`config.mk`:
```
export PLATFORM = asap7
export DESIGN_NAME = fetch_prefetch_queue
export DESIGN_NICKNAME = d
export VERILOG_FILES = /design/src/rtl/cpu_pkg.sv /design/src/rtl/fetch_fifo.sv /design/src/rtl/fetch_prefetch_queue.sv
export SDC_FILE = /design/constraint.sdc
export NUM_CORES = 1
export LEC_CHECK = 0
export BUFFER_PORTS_ARGS = -buffer_cell BUFx4_ASAP7_75t_R
export CAP_MARGIN = 20
export CORE_MARGIN = 1.2
export CORE_UTILIZATION = 40
export CORNER = BC
export CTS_BUF_LIST = BUFx2_ASAP7_75t_R BUFx4_ASAP7_75t_R BUFx8_ASAP7_75t_R
export CTS_CLUSTER_DIAMETER = 15
export DETAILED_ROUTE_END_ITERATION = 10
export GPL_TIMING_DRIVEN = 0
export PLACE_DENSITY = 0.71
export SLEW_MARGIN = 20
export SYNTH_ARGS = -nofsm -noshare
export SYNTH_HDL_FRONTEND = slang
export SYNTH_SLANG_ARGS = --single-unit
```
`constraint.sdc`:
```
# times in ps, capacitances in fF
create_clock -name clk -period 408 [get_ports clk]
set_input_delay 20.4 -clock clk [delete_from_list [all_inputs] [get_ports clk]]
set_output_delay 20.4 -clock clk [all_outputs]
set_load 2 [all_outputs]
```
`src/rtl/cpu_pkg.sv`:
```
// Shared CPU definitions: instruction width, opcode map and the fetch-unit state encoding.
package cpu_pkg;

  localparam int INSN_W = 32;

  localparam logic [5:0] OP_ADD = 6'b000000;
  localparam logic [5:0] OP_SUB = 6'b000001;
  localparam logic [5:0] OP_AND = 6'b000010;
  localparam logic [5:0] OP_OR  = 6'b000011;
  localparam logic [5:0] OP_LD  = 6'b010000;
  localparam logic [5:0] OP_ST  = 6'b010001;
  localparam logic [5:0] OP_BEQ = 6'b100000;
  localparam logic [5:0] OP_JMP = 6'b100010;
  localparam logic [5:0] OP_CAL = 6'b100100;
  localparam logic [5:0] OP_RET = 6'b100101;
  localparam logic [5:0] OP_HLT = 6'b111111;

  typedef enum logic [1:0] {IDLE, REQ, FLUSH, HALT} fetch_state_t;

  function automatic logic is_hlt(input logic [INSN_W-1:0] ir);
    return ir[INSN_W-1 -: 6] == OP_HLT;
  endfunction

endpackage

```
`src/rtl/fetch_fifo.sv`:
```
// DEPTH-entry {pc, ir} FIFO with synchronous clear; the head is read combinationally.
module fetch_fifo
  import cpu_pkg::*;
#(
  parameter int DEPTH  = 4,
  parameter int ADDR_W = 32
) (
  input  logic                         clk,
  input  logic                         reset,
  input  logic                         clear,
  input  logic                         push,
  input  logic [ADDR_W-1:0]            push_pc,
  input  logic [INSN_W-1:0]            push_ir,
  input  logic                         pop,
  output logic [ADDR_W-1:0]            head_pc,
  output logic [INSN_W-1:0]            head_ir,
  output logic [$clog2(DEPTH+1)-1:0]   count
);

  localparam int PTR_W = $clog2(DEPTH);
  localparam int CNT_W = $clog2(DEPTH + 1);

  logic [PTR_W-1:0]  wr_ptr, rd_ptr;
  logic [ADDR_W-1:0] pc_mem [DEPTH];
  logic [INSN_W-1:0] ir_mem [DEPTH];

  // DEPTH is a power of two, so the pointers wrap on their own.
  always_ff @(posedge clk or negedge reset) begin
    if (!reset) begin
      wr_ptr <= '0;
      rd_ptr <= '0;
      count  <= '0;
    end else if (clear) begin
      wr_ptr <= '0;
      rd_ptr <= '0;
      count  <= '0;
    end else begin
      if (push) wr_ptr <= wr_ptr + PTR_W'(1);
      if (pop)  rd_ptr <= rd_ptr + PTR_W'(1);
      if (push && !pop)      count <= count + CNT_W'(1);
      else if (pop && !push) count <= count - CNT_W'(1);
    end
  end

  always_ff @(posedge clk) begin
    if (push) begin
      pc_mem[wr_ptr] <= push_pc;
      ir_mem[wr_ptr] <= push_ir;
    end
  end

  assign head_pc = pc_mem[rd_ptr];
  assign head_ir = ir_mem[rd_ptr];

endmodule

```
`src/rtl/fetch_prefetch_queue.sv`:
```
// Instruction prefetch unit: single-outstanding req/ack fetch into a {pc, ir} queue feeding decode.
// Define FETCH_HLT_STOP_EN to stop fetching after an HLT word has been queued.
module fetch_prefetch_queue
  import cpu_pkg::*;
#(
  parameter int                ADDR_W   = 32,
  parameter int                DEPTH    = 4,
  parameter logic [ADDR_W-1:0] RESET_PC = '0
) (
  input  logic              clk,
  input  logic              reset,
  output logic              imem_req,
  output logic [ADDR_W-1:0] imem_addr,
  input  logic              imem_ack,
  input  logic [INSN_W-1:0] imem_rdata,
  input  logic              redirect_valid,
  input  logic [ADDR_W-1:0] redirect_pc,
  output logic              id_valid,
  input  logic              id_ready,
  output logic [INSN_W-1:0] id_ir,
  output logic [ADDR_W-1:0] id_pc,
  output logic              halted
);

  localparam int CNT_W = $clog2(DEPTH + 1);

  fetch_state_t      state, state_next;
  logic [ADDR_W-1:0] fetch_pc, fetch_pc_next, addr_q;
  logic [CNT_W-1:0]  count;
  logic [ADDR_W-1:0] head_pc;
  logic [INSN_W-1:0] head_ir;
  logic              push, pop;
  int                cnt_after_pop, cnt_after_push;

  assign pop      = id_valid & id_ready;
  assign id_valid = (count != '0);
  assign id_ir    = id_valid ? head_ir : '0;
  assign id_pc    = id_valid ? head_pc : '0;
  assign imem_addr = addr_q;

  fetch_fifo #(.DEPTH(DEPTH), .ADDR_W(ADDR_W)) u_fifo (
    .clk     (clk),
    .reset   (reset),
    .clear   (redirect_valid),
    .push    (push),
    .push_pc (fetch_pc),
    .push_ir (imem_rdata),
    .pop     (pop),
    .head_pc (head_pc),
    .head_ir (head_ir),
    .count   (count)
  );

  always_ff @(posedge clk or negedge reset) begin
    if (!reset) state <= IDLE;
    else        state <= state_next;
  end

  // While a stale request is outstanding the bus address stays put; fetch_pc holds the pending target.
  always_ff @(posedge clk or negedge reset) begin
    if (!reset) begin
      fetch_pc <= RESET_PC;
      addr_q   <= RESET_PC;
    end else begin
      fetch_pc <= fetch_pc_next;
      if (state_next != FLUSH) addr_q <= fetch_pc_next;
    end
  end

  always_comb begin
    state_next     = state;
    fetch_pc_next  = fetch_pc;
    push           = 1'b0;
    cnt_after_pop  = int'(count) - int'(pop);
    cnt_after_push = int'(count) + 1 - int'(pop);
    case (state)
      IDLE: begin
        if (redirect_valid) begin
          fetch_pc_next = redirect_pc;
          state_next    = REQ;
        end else if (cnt_after_pop < DEPTH) begin
          state_next = REQ;
        end
      end
      REQ: begin
        if (redirect_valid) begin
          fetch_pc_next = redirect_pc;
          state_next    = imem_ack ? REQ : FLUSH;
        end else if (imem_ack) begin
          push          = 1'b1;
          fetch_pc_next = fetch_pc + ADDR_W'(1);
          if (cnt_after_push >= DEPTH) state_next = IDLE;
`ifdef FETCH_HLT_STOP_EN
          if (is_hlt(imem_rdata)) state_next = HALT;
`endif
        end
      end
      FLUSH: begin
        if (redirect_valid) fetch_pc_next = redirect_pc;
        if (imem_ack)       state_next    = REQ;
      end
`ifdef FETCH_HLT_STOP_EN
      HALT: begin
        if (redirect_valid) begin
          fetch_pc_next = redirect_pc;
          state_next    = REQ;
        end
      end
`endif
      default: state_next = IDLE;
    endcase
  end

  always_comb begin
    imem_req = 1'b0;
    halted   = 1'b0;
    case (state)
      REQ, FLUSH: imem_req = 1'b1;
`ifdef FETCH_HLT_STOP_EN
      HALT:       halted   = 1'b1;
`endif
      default: ;
    endcase
  end

endmodule

```
==> flow_summary.toml, run 1 <==
[flow_run]
maxCapViolCount = 0

[yosys]
synth.top_cell.area_share_pct = 31.06
synthArstFlopShare_pct = 22.19
yosys.area.top_type = "DFFHQNx1"
yosysMostFrequentCell = "NAND2x1"
ys.flop_type = "DFFHQNx1"
yosysSeqAreaShare_pct = 42.57
synthCells = 1870
synthTopCellsByCount = "NAND2x1 (272), DFFHQNx1 (256), INVx1 (205), OA21x2 (205), AO21x1 (170)"
ys_ff_latch = 329
synth_cell_types = 47
netlist_top_cells_area = "DFFHQNx1 (31%), DFFASRHQNx1 (12%), NAND2x1 (9.9%)"
synth_warnings = 1
avgSynthCellArea_sq_um = 0.1285
syn_area_sq_um = 240.4

[pwr]
vdd_drop_max_mv = 5.156
clkPwrFrac_pct = 15.7
combPwrFrac_pct = 47.2
p_int_mw = 4.381
p_leak_nw = 176.4
powerDensity_mw_per_mm2 = 23130
seq_power_share_pct = 37.1
p_sw_share_pct = 33.74
switchingPower_mw = 2.231
total_power_mw = 6.612

[outcome]
outcome = "finished clean"

[cts]
clock_path_buffers = 3
cts_root_buffer = "BUFx8"
cts_setup_buffers = 0
cts_tree = "done"
cts_sinks = 329
cts_buffers = 39
cts_htree_levels = 2
path_clk_slew_ps = 13
clk_latency_ps = 65

[route]
remaining_drc_errors = 0
via_per_inst = 7.638
first_pass_iters = 4
wl_per_cell_microns = 2.555
ant_nets = 0
num_vias = 19071
wl_mm = 6.379
drtIter0Drc = 350

[grt]
overflow = 0
track_usage_pct = 10.26
grt_max_degree = 42
grt_first_pass_wirelength_mm = 9.566
grt_pass1_vias = 17308

[placed_design]
numPortBuffers = 165
place_hpwl_mm = 4.620
gp_congestion = 0.6155
postPlaceCellArea_sq_um = 265.6
dp_worst_setup_slack_ps = 131.3

[floorplanning]
die_h_microns = 26.91
die_w_microns = 26.91
dieArea_sq_um = 724.3
rows = 90
pin_count = 168
start_util_pct = 40.43
core-area_sq_um = 594.4

[cells_and_area]
area_growth_pct = 18.95
seq_area_sq_um = 102.3
postLayoutCoreUtil_pct = 48.10
n_antenna_cell = 0
multi_input_area_sq_um = 116.2
final_area_sq_um = 285.9
drive_gt1_share_pct = 44.07
num-fill-cells = 2955
final_nets = 2359

[worst_setup_path]
cp-start-kind = "flop"
path_cells = "BUFx6f, INVx1, AND3x1, BUFx2, AND4x1, BUFx2, BUFx3, BUFx2, AO21x1, BUFx2"
worstSetupStartpoint = "state[0]"
crit_arrival_ps = 348
crit_type = "flop to flop"
worstPathRequired_ps = 464
crit_fanout = 10
slowest_stage = "DFFASRHQNx1"
worstReg2RegStart = "state[0]"
crit_top_cell = "BUFx2"
crit_path_end_kind = "flop"
slowest_delay_ps = 43
r2r_setup_slack_ps = 116
ff2ff_path_depth = 10

[timing]
skew_ps = 3.909
setup_ws_ps = 115.6
finalMaxSlewViolations = 0
tightest_slew_ps = 107.1
min_period_over_period_pct = 71.66
setup_tns_ps = 0
rsz0062_at_grt = "no"
period_minus_slack_ps = 292.4
maxSlewHeadroom_pct = 66.53
setup_viol = 0
fmax_ghz = 3.421
hold_viol_final = 0

[worst_hold_path]
whs_path_depth = 4
worstHoldStart = "imem_rdata[19]"
hp-class = "input pin to flop"
flip-flops by register name (all words and copies together), names as in the netlist:
signal	flops
fetch_pc	32
imem_addr	32
state	2
u_fifo.count	3
u_fifo.ir_mem	128
u_fifo.pc_mem	128
u_fifo.rd_ptr	2
u_fifo.wr_ptr	2
worst max-delay path, delay by kind of cell (launching register included):
kind,cells,cell delay [ps]
buffers and inverters,7,157
AND/OR/NAND/NOR,2,57
AO/OA/AOI/OAI,1,18
flip-flops,1,43
path summary, 6_finish.rpt:
| kind | to |
|---|---|
| worst max-delay path | u_fifo.ir_mem[2][18] |
| worst min-delay path | u_fifo.ir_mem[2][19] |
| worst max register to register | u_fifo.ir_mem[2][18] |
| worst min register to register | u_fifo.pc_mem[0][17] |
| max in group asynchronous | imem_addr[21] |
| min in group asynchronous | imem_addr[14] |
timing repair:
action                                 in CTS  in global routing
endpoints found under the hold margin     245                  2
resized for setup                           0                  0
hold buffers                              139                  2
metal layers:
metal / share of wire [%] / wire, microns / vias to the layer above / GRT usage (%)
M1: - / - / 7031 / -
M2: 37 / 2387 / 10441 / 24.44
M3: 48 / 3047 / 1397 / 20.64
M4: 12 / 780 / 196 / 2.988
M5: 2.6 / 163 / 4 / 1.980
M6: 0 / 0 / 2 / 0
M7: 0 / 0 / - / 0
per-stage QoR:
| step | hold WS [ps] | std cells |
|---|---|---|
| 2_1_floorplan | 3.497 | 1942 |
| 3_3_place_gp | 36.13 | 2287 |
| 3_5_place_dp | 36.72 | 2287 |
| 4_1_cts | 0.01914 | 2495 |
| 5_1_grt | 0.05697 | 2497 |
| 6_report | 2.685 | 2497 |
cells in the final DEF (no fill, tap or decap), types with 73 or more instances in the layout:
master,instances
AND2x2,93
AO21x1,170
BUFx2,292
BUFx4,165
DFFASRHQNx1,73
DFFHQNx1,256
INVx1,207
NAND2x1,272
NOR2x1,82
OA211x2,134
OA21x2,205
TIEHIx1,73
cells by family after synthesis:
family,count (synthesis),synth area share [%]
AOI/OAI and AO/OA,586,25.90
other,2,0.03640
xor gates and xnor gates,9,0.6066
adders and majority gates,1,0.08493
buffers and inverters,369,9.032
and+or+nand+nor,574,21.77
DFF,329,42.57
power groups by stage:
stage | Clock [mW] | Sequential (mW) | Combinational (mW)
6_report | 1.04 | 2.45 | 3.12
5_1_grt | 1.08 | 2.48 | 3.25
4_1_cts | 1.04 | 2.45 | 3.12
3_5_place_dp | 0 | 2.49 | 3.06
3_3_place_gp | 0 | 2.48 | 3.04
2_1_floorplan | 0 | 2.45 | 2.27
layout make-up:
type | count | area share, %
plain buffers | 164 | 4.457
clock buffers | 60 | 3.279
clock inverters | 9 | 0.2295
inverters | 205 | 3.136
multi-input cells | 1170 | 40.65
flip-flops and latches | 329 | 35.79
well taps | 180 | 1.836
tie cells | 74 | 1.132
repair buffers | 306 | 9.485
Power figures use the tool's default switching activity.
==> inputs of run 2 (changes only) <==
- ABC_AREA: default -> 1
- PLACE_DENSITY: 0.71 -> 0.74
- clock period: 408 -> 250 ps (I/O delays scaled with it)
==> run 2 against run 1 <==
Compared with the run above: combinational power is 69% higher; global-route usage down 0.35 points; clock power grew 52%; synthesized cell count down 2.9%; sequential cell count did not move; critical endpoint is now id_pc[14].
==> flow_summary.toml, run 2 <==
[yosys]
ys.flop_type = "DFFHQNx1"
synth_comb_area_leader = "compound AO/OA/AOI/OAI gates"
synthXorXnorAreaFrac_pct = 0.6838
syn_area_sq_um = 234.5
synth.top_cell.area_share_pct = 31.83
yosysMostFrequentCell = "AO21x1"
synth_warnings = 1
yosys.area.top_type = "DFFHQNx1"
synthCells = 1816
synthArstFlopShare_pct = 22.19
synthTopCellsByCount = "AO21x1 (500), NOR2x1 (263), DFFHQNx1 (256)"
avgSynthCellArea_sq_um = 0.1292
synthSimpleGateAreaFrac_pct = 18.76
synth_cell_types = 43
synthAdderAreaFrac_pct = 0.08703
netlist_top_cells_area = "DFFHQNx1 (32%), AO21x1 (19%), DFFASRHQNx1 (12%)"
yosysSeqAreaShare_pct = 43.63
ys_ff_latch = 329
synth_compound_area_share_pct = 29.63

[cells_and_area]
num-fill-cells = 2795
postLayoutCoreUtil_pct = 49.79
drive_gt1_share_pct = 31.91
layout_common_cells = "AO21x1 (500), NOR2x1 (263), DFFHQNx1 (256)"
n_antenna_cell = 0
area_growth_pct = 23.13
seq_area_sq_um = 102.3
top_regs = "u_fifo.ir_mem (128), u_fifo.pc_mem (128)"
final_nets = 2366
multi_input_area_sq_um = 115.3
final_common_cell = "AO21x1"

[timing]
period_minus_slack_ps = 243.4
fmax_ghz = 4.108
min_period_over_period_pct = 97.37
tightest_slew_ps = 151.5
setup_viol = 0
skew_ps = 3.919
whs_ps = 5.016
maxSlewHeadroom_pct = 52.64
finalMaxSlewViolations = 0
hold_viol_final = 0
rsz0062_at_grt = "yes"

[grt]
track_usage_pct = 9.911
overflow = 0
grt_pass1_vias = 16887
grt_max_degree = 74
grt_first_pass_wirelength_mm = 9.054
grt-busiest-layer = "M2"
grtUsagem4_pct = 2.367
use_m2_pct = 23.38
use_m3_pct = 20.44

[pwr]
powerDensity_mw_per_mm2 = 37590
p_int_mw = 7.013
switchingPower_mw = 3.844
p_leak_nw = 170.5
seq_power_share_pct = 37.0
p_sw_share_pct = 35.40
vdd_drop_max_mv = 9.565
clkPwrFrac_pct = 14.6
combPwrFrac_pct = 48.4

[worst_setup_path]
path_cells = "BUFx3, BUFx12f, BUFx12f, AO21x1, AO21x1, AOI21x1, BUFx4f"
slowest_stage = "DFFASRHQNx1"
crit_fanout = 7
crit_path_end_kind = "primary output"
path_buf_inv = 4
slowest_delay_ps = 46
crit_arrival_ps = 231
cp-start-kind = "flop"
worstPathRequired_ps = 238
crit_type = "flop to primary output"
cp_top_family = "buffers and inverters"

[route]
via_per_inst = 7.275
wl_per_cell_microns = 2.373
num_vias = 18188
drtIter0Drc = 371
remaining_drc_errors = 0
ant_nets = 0
wl_mm = 5.933
first_pass_iters = 5

[floorplanning]
start_util_pct = 40.44
rows = 89
die_w_microns = 26.62
die_h_microns = 26.62
dieArea_sq_um = 708.4
core-area_sq_um = 580.0
pin_count = 168

[cts]
cts_tree = "done"
cts_sinks = 329
clock_path_buffers = 3
cts_root_buffer = "BUFx8"
path_clk_slew_ps = 13
cts_buffers = 38
cts_htree_levels = 2
clk_latency_ps = 63

[flow_run]
maxCapViolCount = 0

[worst_hold_path]
hp-class = "input pin to asynchronous set/reset pin"

[placed_design]
place_hpwl_mm = 4.262
gp_congestion = 0.6176
numPortBuffers = 165

[outcome]
outcome = "finished clean"
-- run 2: final cells by class --
class,instances,share of cell area (%)
Timing Repair Buffer,369,11.49
Tap cell,178,1.797
Tie cell,74,1.121
Multi-Input combinational cell,1221,39.92
Inverter,133,2.125
Clock inverter,8,0.1817
Buffer,130,4.937
Clock buffer,58,2.994
Sequential cell,329,35.43
-- run 2: kinds of logic (layout without fill, tap and decap cells) --
group / count (synthesis) / count (layout)
compound gates: 728 / 728
xor+xnor: 10 / 10
fa+ha+maj: 1 / 1
buf+inv: 264 / 698
flops: 329 / 329
other cells: 2 / 74
simple gates: 482 / 482
-- run 2: tightest hold or removal path, stage by stage --
cell,delay [ps]
BUFx2,10
BUFx2,11
BUFx2,11
BUFx4,16
BUFx8,28
-- run 2: repair_timing --
item / in CTS / in global routing
cloned: 0 / 7
pin swaps: 2 / 12
endpoints found under the hold margin: 264 / 0
setup buffers: 6 / 4
hold buffers: 187 / 0
setup endpoints to repair: 61 / 86
-- run 2: metrics by stage --
step / power (mW) / instances / setup TNS (ps) / instance area [sq um] / setup slack, ps
finish: 10.86 / 2500 / 0 / 288.8 / 6.572
global placement: 8.847 / 2231 / 0 / 259.7 / 7.048
detailed placement: 8.897 / 2231 / 0 / 259.7 / 2.286
floorplan: 7.611 / 1888 / 0 / 237.7 / 26.95
CTS: 10.68 / 2490 / -2.528 / 284.2 / -1.042
global route: 11.20 / 2500 / -32.89 / 288.8 / -4.431
-- run 2: worst paths after layout --
| path | startpoint | end | slack (ps) | depth (start not counted) |
|---|---|---|---|---|
| worst max-delay path | u_fifo.rd_ptr[0] | id_pc[14] | 7 | 7 |
| worst min-delay path | reset | imem_addr[19] | 5 | 5 |
| worst max register to register | state[1] | u_fifo.ir_mem[2][27] | 9 | 11 |
| worst min register to register | u_fifo.pc_mem[3][16] | u_fifo.pc_mem[3][16] | 45 | 2 |
| max in group asynchronous | reset | state[0] | 193 | 5 |
| min in group clk | redirect_pc[1] | fetch_pc[1] | 5 | 5 |
-- run 2: routing by layer --
layer | vias up | wire length, microns | part of all wire [%]
M4 | 168 | 737 | 12
M6 | 0 | 7 | 0.12
M1 | 6926 | - | -
M7 | - | 0 | 0
M2 | 9810 | 2154 | 36
M5 | 5 | 158 | 2.7
M3 | 1279 | 2874 | 48
-- run 2: power groups by stage --
stage / Sequential, mW / Clock, mW / Combinational (mW)
finish: 4.01 / 1.58 / 5.26
global route: 4.06 / 1.65 / 5.49
CTS: 4.01 / 1.59 / 5.07
detailed placement: 4.08 / 0 / 4.82
global placement: 4.06 / 0 / 4.78
floorplan: 4.02 / 0 / 3.59
==> inputs of run 3 (changes only) <==
- PLACE_DENSITY: 0.74 -> default
- SKIP_CTS_REPAIR_TIMING: default -> 1
- SLEW_MARGIN: 20 -> 15
==> run 3 against run 2 <==
Compared with the run above: cell area is 0.15% lower; wire length is 3.9% higher; sequential share of layout area is 0.054 points higher; via count is 0.37% lower; sequential cell count stayed put; critical path depth stayed put; critical endpoint is now id_pc[7].
==> flow_summary.toml, run 3 (synthesis results as in run 2) <==
[outcome]
outcome = "finished clean"

[floorplanning]
pin_count = 168
core-area_sq_um = 580.0
dieArea_sq_um = 708.4
rows = 89
start_util_pct = 40.44
die_h_microns = 26.62
die_w_microns = 26.62

[worst_setup_path]
worstReg2RegStart = "u_fifo.count[0]"
slowest_delay_ps = 50
crit_fanout = 6
ff2ff_path_depth = 10
crit_arrival_ps = 237
path_buf_inv = 4
path_cells = "NAND2x1, NOR2x2, BUFx6f, BUFx12f, BUFx12f, AOI21x1, BUFx4f"
worstSetupStartpoint = "u_fifo.count[0]"
r2r_end = "u_fifo.count[2]"
crit_top_cell = "BUFx12f"
cp_top_family = "buffers and inverters"
worstPathRequired_ps = 238
r2r_setup_slack_ps = 6
slowest_stage = "DFFASRHQNx1"
crit_path_end_kind = "primary output"
crit_type = "flop to primary output"
cp-start-kind = "flop"

[route]
wl_mm = 6.166
ant_nets = 0
wl_per_cell_microns = 2.462
first_pass_iters = 4
drtIter0Drc = 289
via_per_inst = 7.237
remaining_drc_errors = 0
num_vias = 18121

[pwr]
vdd_drop_max_mv = 8.087
total_power_mw = 11.02
p_leak_nw = 167.9
powerDensity_mw_per_mm2 = 38230

[cells_and_area]
final_area_sq_um = 288.4
layout_common_cells = "AO21x1 (500), NOR2x1 (262), DFFHQNx1 (256)"
drive_gt1_share_pct = 32.03
final_nets = 2372
final_common_cell = "AO21x1"
fin_cells = 2504
area_growth_pct = 22.94
top_regs = "u_fifo.ir_mem (128), u_fifo.pc_mem (128)"
n_antenna_cell = 0

[cts]
cts_buffers = 41
clk_latency_ps = 64
clock_path_buffers = 3
cts_sinks = 329
cts_root_buffer = "BUFx8"
cts_tree = "done"
path_clk_slew_ps = 12
cts_htree_levels = 2

[grt]
overflow = 0
track_usage_pct = 9.990
grt_pass1_vias = 15758
grt_first_pass_wirelength_mm = 8.948
grt_max_degree = 74

[timing]
hold_viol_final = 0
setup_viol = 0
fmax_ghz = 4.000
min_period_over_period_pct = 99.99
whs_ps = 3.931
finalMaxSlewViolations = 0
period_minus_slack_ps = 250.0
maxSlewHeadroom_pct = 49.59
skew_ps = 4.151
tightest_slew_ps = 161.3
rsz0062_at_grt = "yes"
setup_ws_ps = 0.01321

[worst_hold_path]
whs_path_depth = 5
hp-class = "input pin to flop"
min_to = "fetch_pc[1]"
worstHoldStart = "redirect_pc[1]"

[placed_design]
gp_congestion = 0.5957
place_hpwl_mm = 4.366
dp_cells = 2231
postPlaceCellArea_sq_um = 259.7
dp_worst_setup_slack_ps = 6.698
numPortBuffers = 165

[flow_run]
maxCapViolCount = 0
-- run 3: cell count changes in the layout (fill, tap and decap cells not counted), sizes merged --
| cell | change |
|---|---|
| INV | +1 |
| BUF | +3 |
-- run 3: per-stage QoR --
stage	TNS, ps	utilization [%]
after floorplan	0	-
after global placement	0	44.78
after detailed placement	0	44.78
after CTS	-2139	46.47
after global routing	-246.4	49.71
final	0	49.71
-- run 3: metal layers --
layer | track usage, % | wire, microns
M7 | 0 | 0
M6 | 0 | 0
M5 | 2.262 | 170
M4 | 2.106 | 531
M3 | 20.36 | 3007
M2 | 23.86 | 2457
-- run 3: layout make-up --
cell class              instances  area (sq um)
tie cells                      74         3.237
multi-input cells            1221         115.4
well taps                     178         5.190
flip-flops and latches        329         102.3
inverters                     133         6.124
clock buffers                  58         9.229
plain buffers                 131         12.99
repair buffers                371         33.33
fillers                      3100         291.7
clock inverters                 9        0.5832
-- run 3: where the power goes --
part	internal [mW]	leakage (nW)	switching, mW
sequential	3.41	44.4	0.602
combinational	2.81	115	2.53
clock	0.940	8.21	0.729
-- run 3: worst register-to-register path: stages (launching register included) --
cell and delay, ps:
DFFASRHQNx1 50, NAND2x1 24, NOR2x2 19, BUFx3 19, NOR2x1 16, NOR2x1 16
INVx2 11, FAx1 16, XOR2x2 28, XOR2x2 20, OAI22x1 9
-- run 3: worst max-delay path by stage --
stage / slack (ps) / end / cells past startpoint
global placement: 9 / u_fifo.count[2] / 12
CTS: -43 / id_pc[14] / 6
finish: 0.01 / id_pc[7] / 7
floorplan: 27 / u_fifo.count[2] / 12
global route: -9 / id_pc[23] / 6
detailed placement: 7 / u_fifo.count[2] / 12
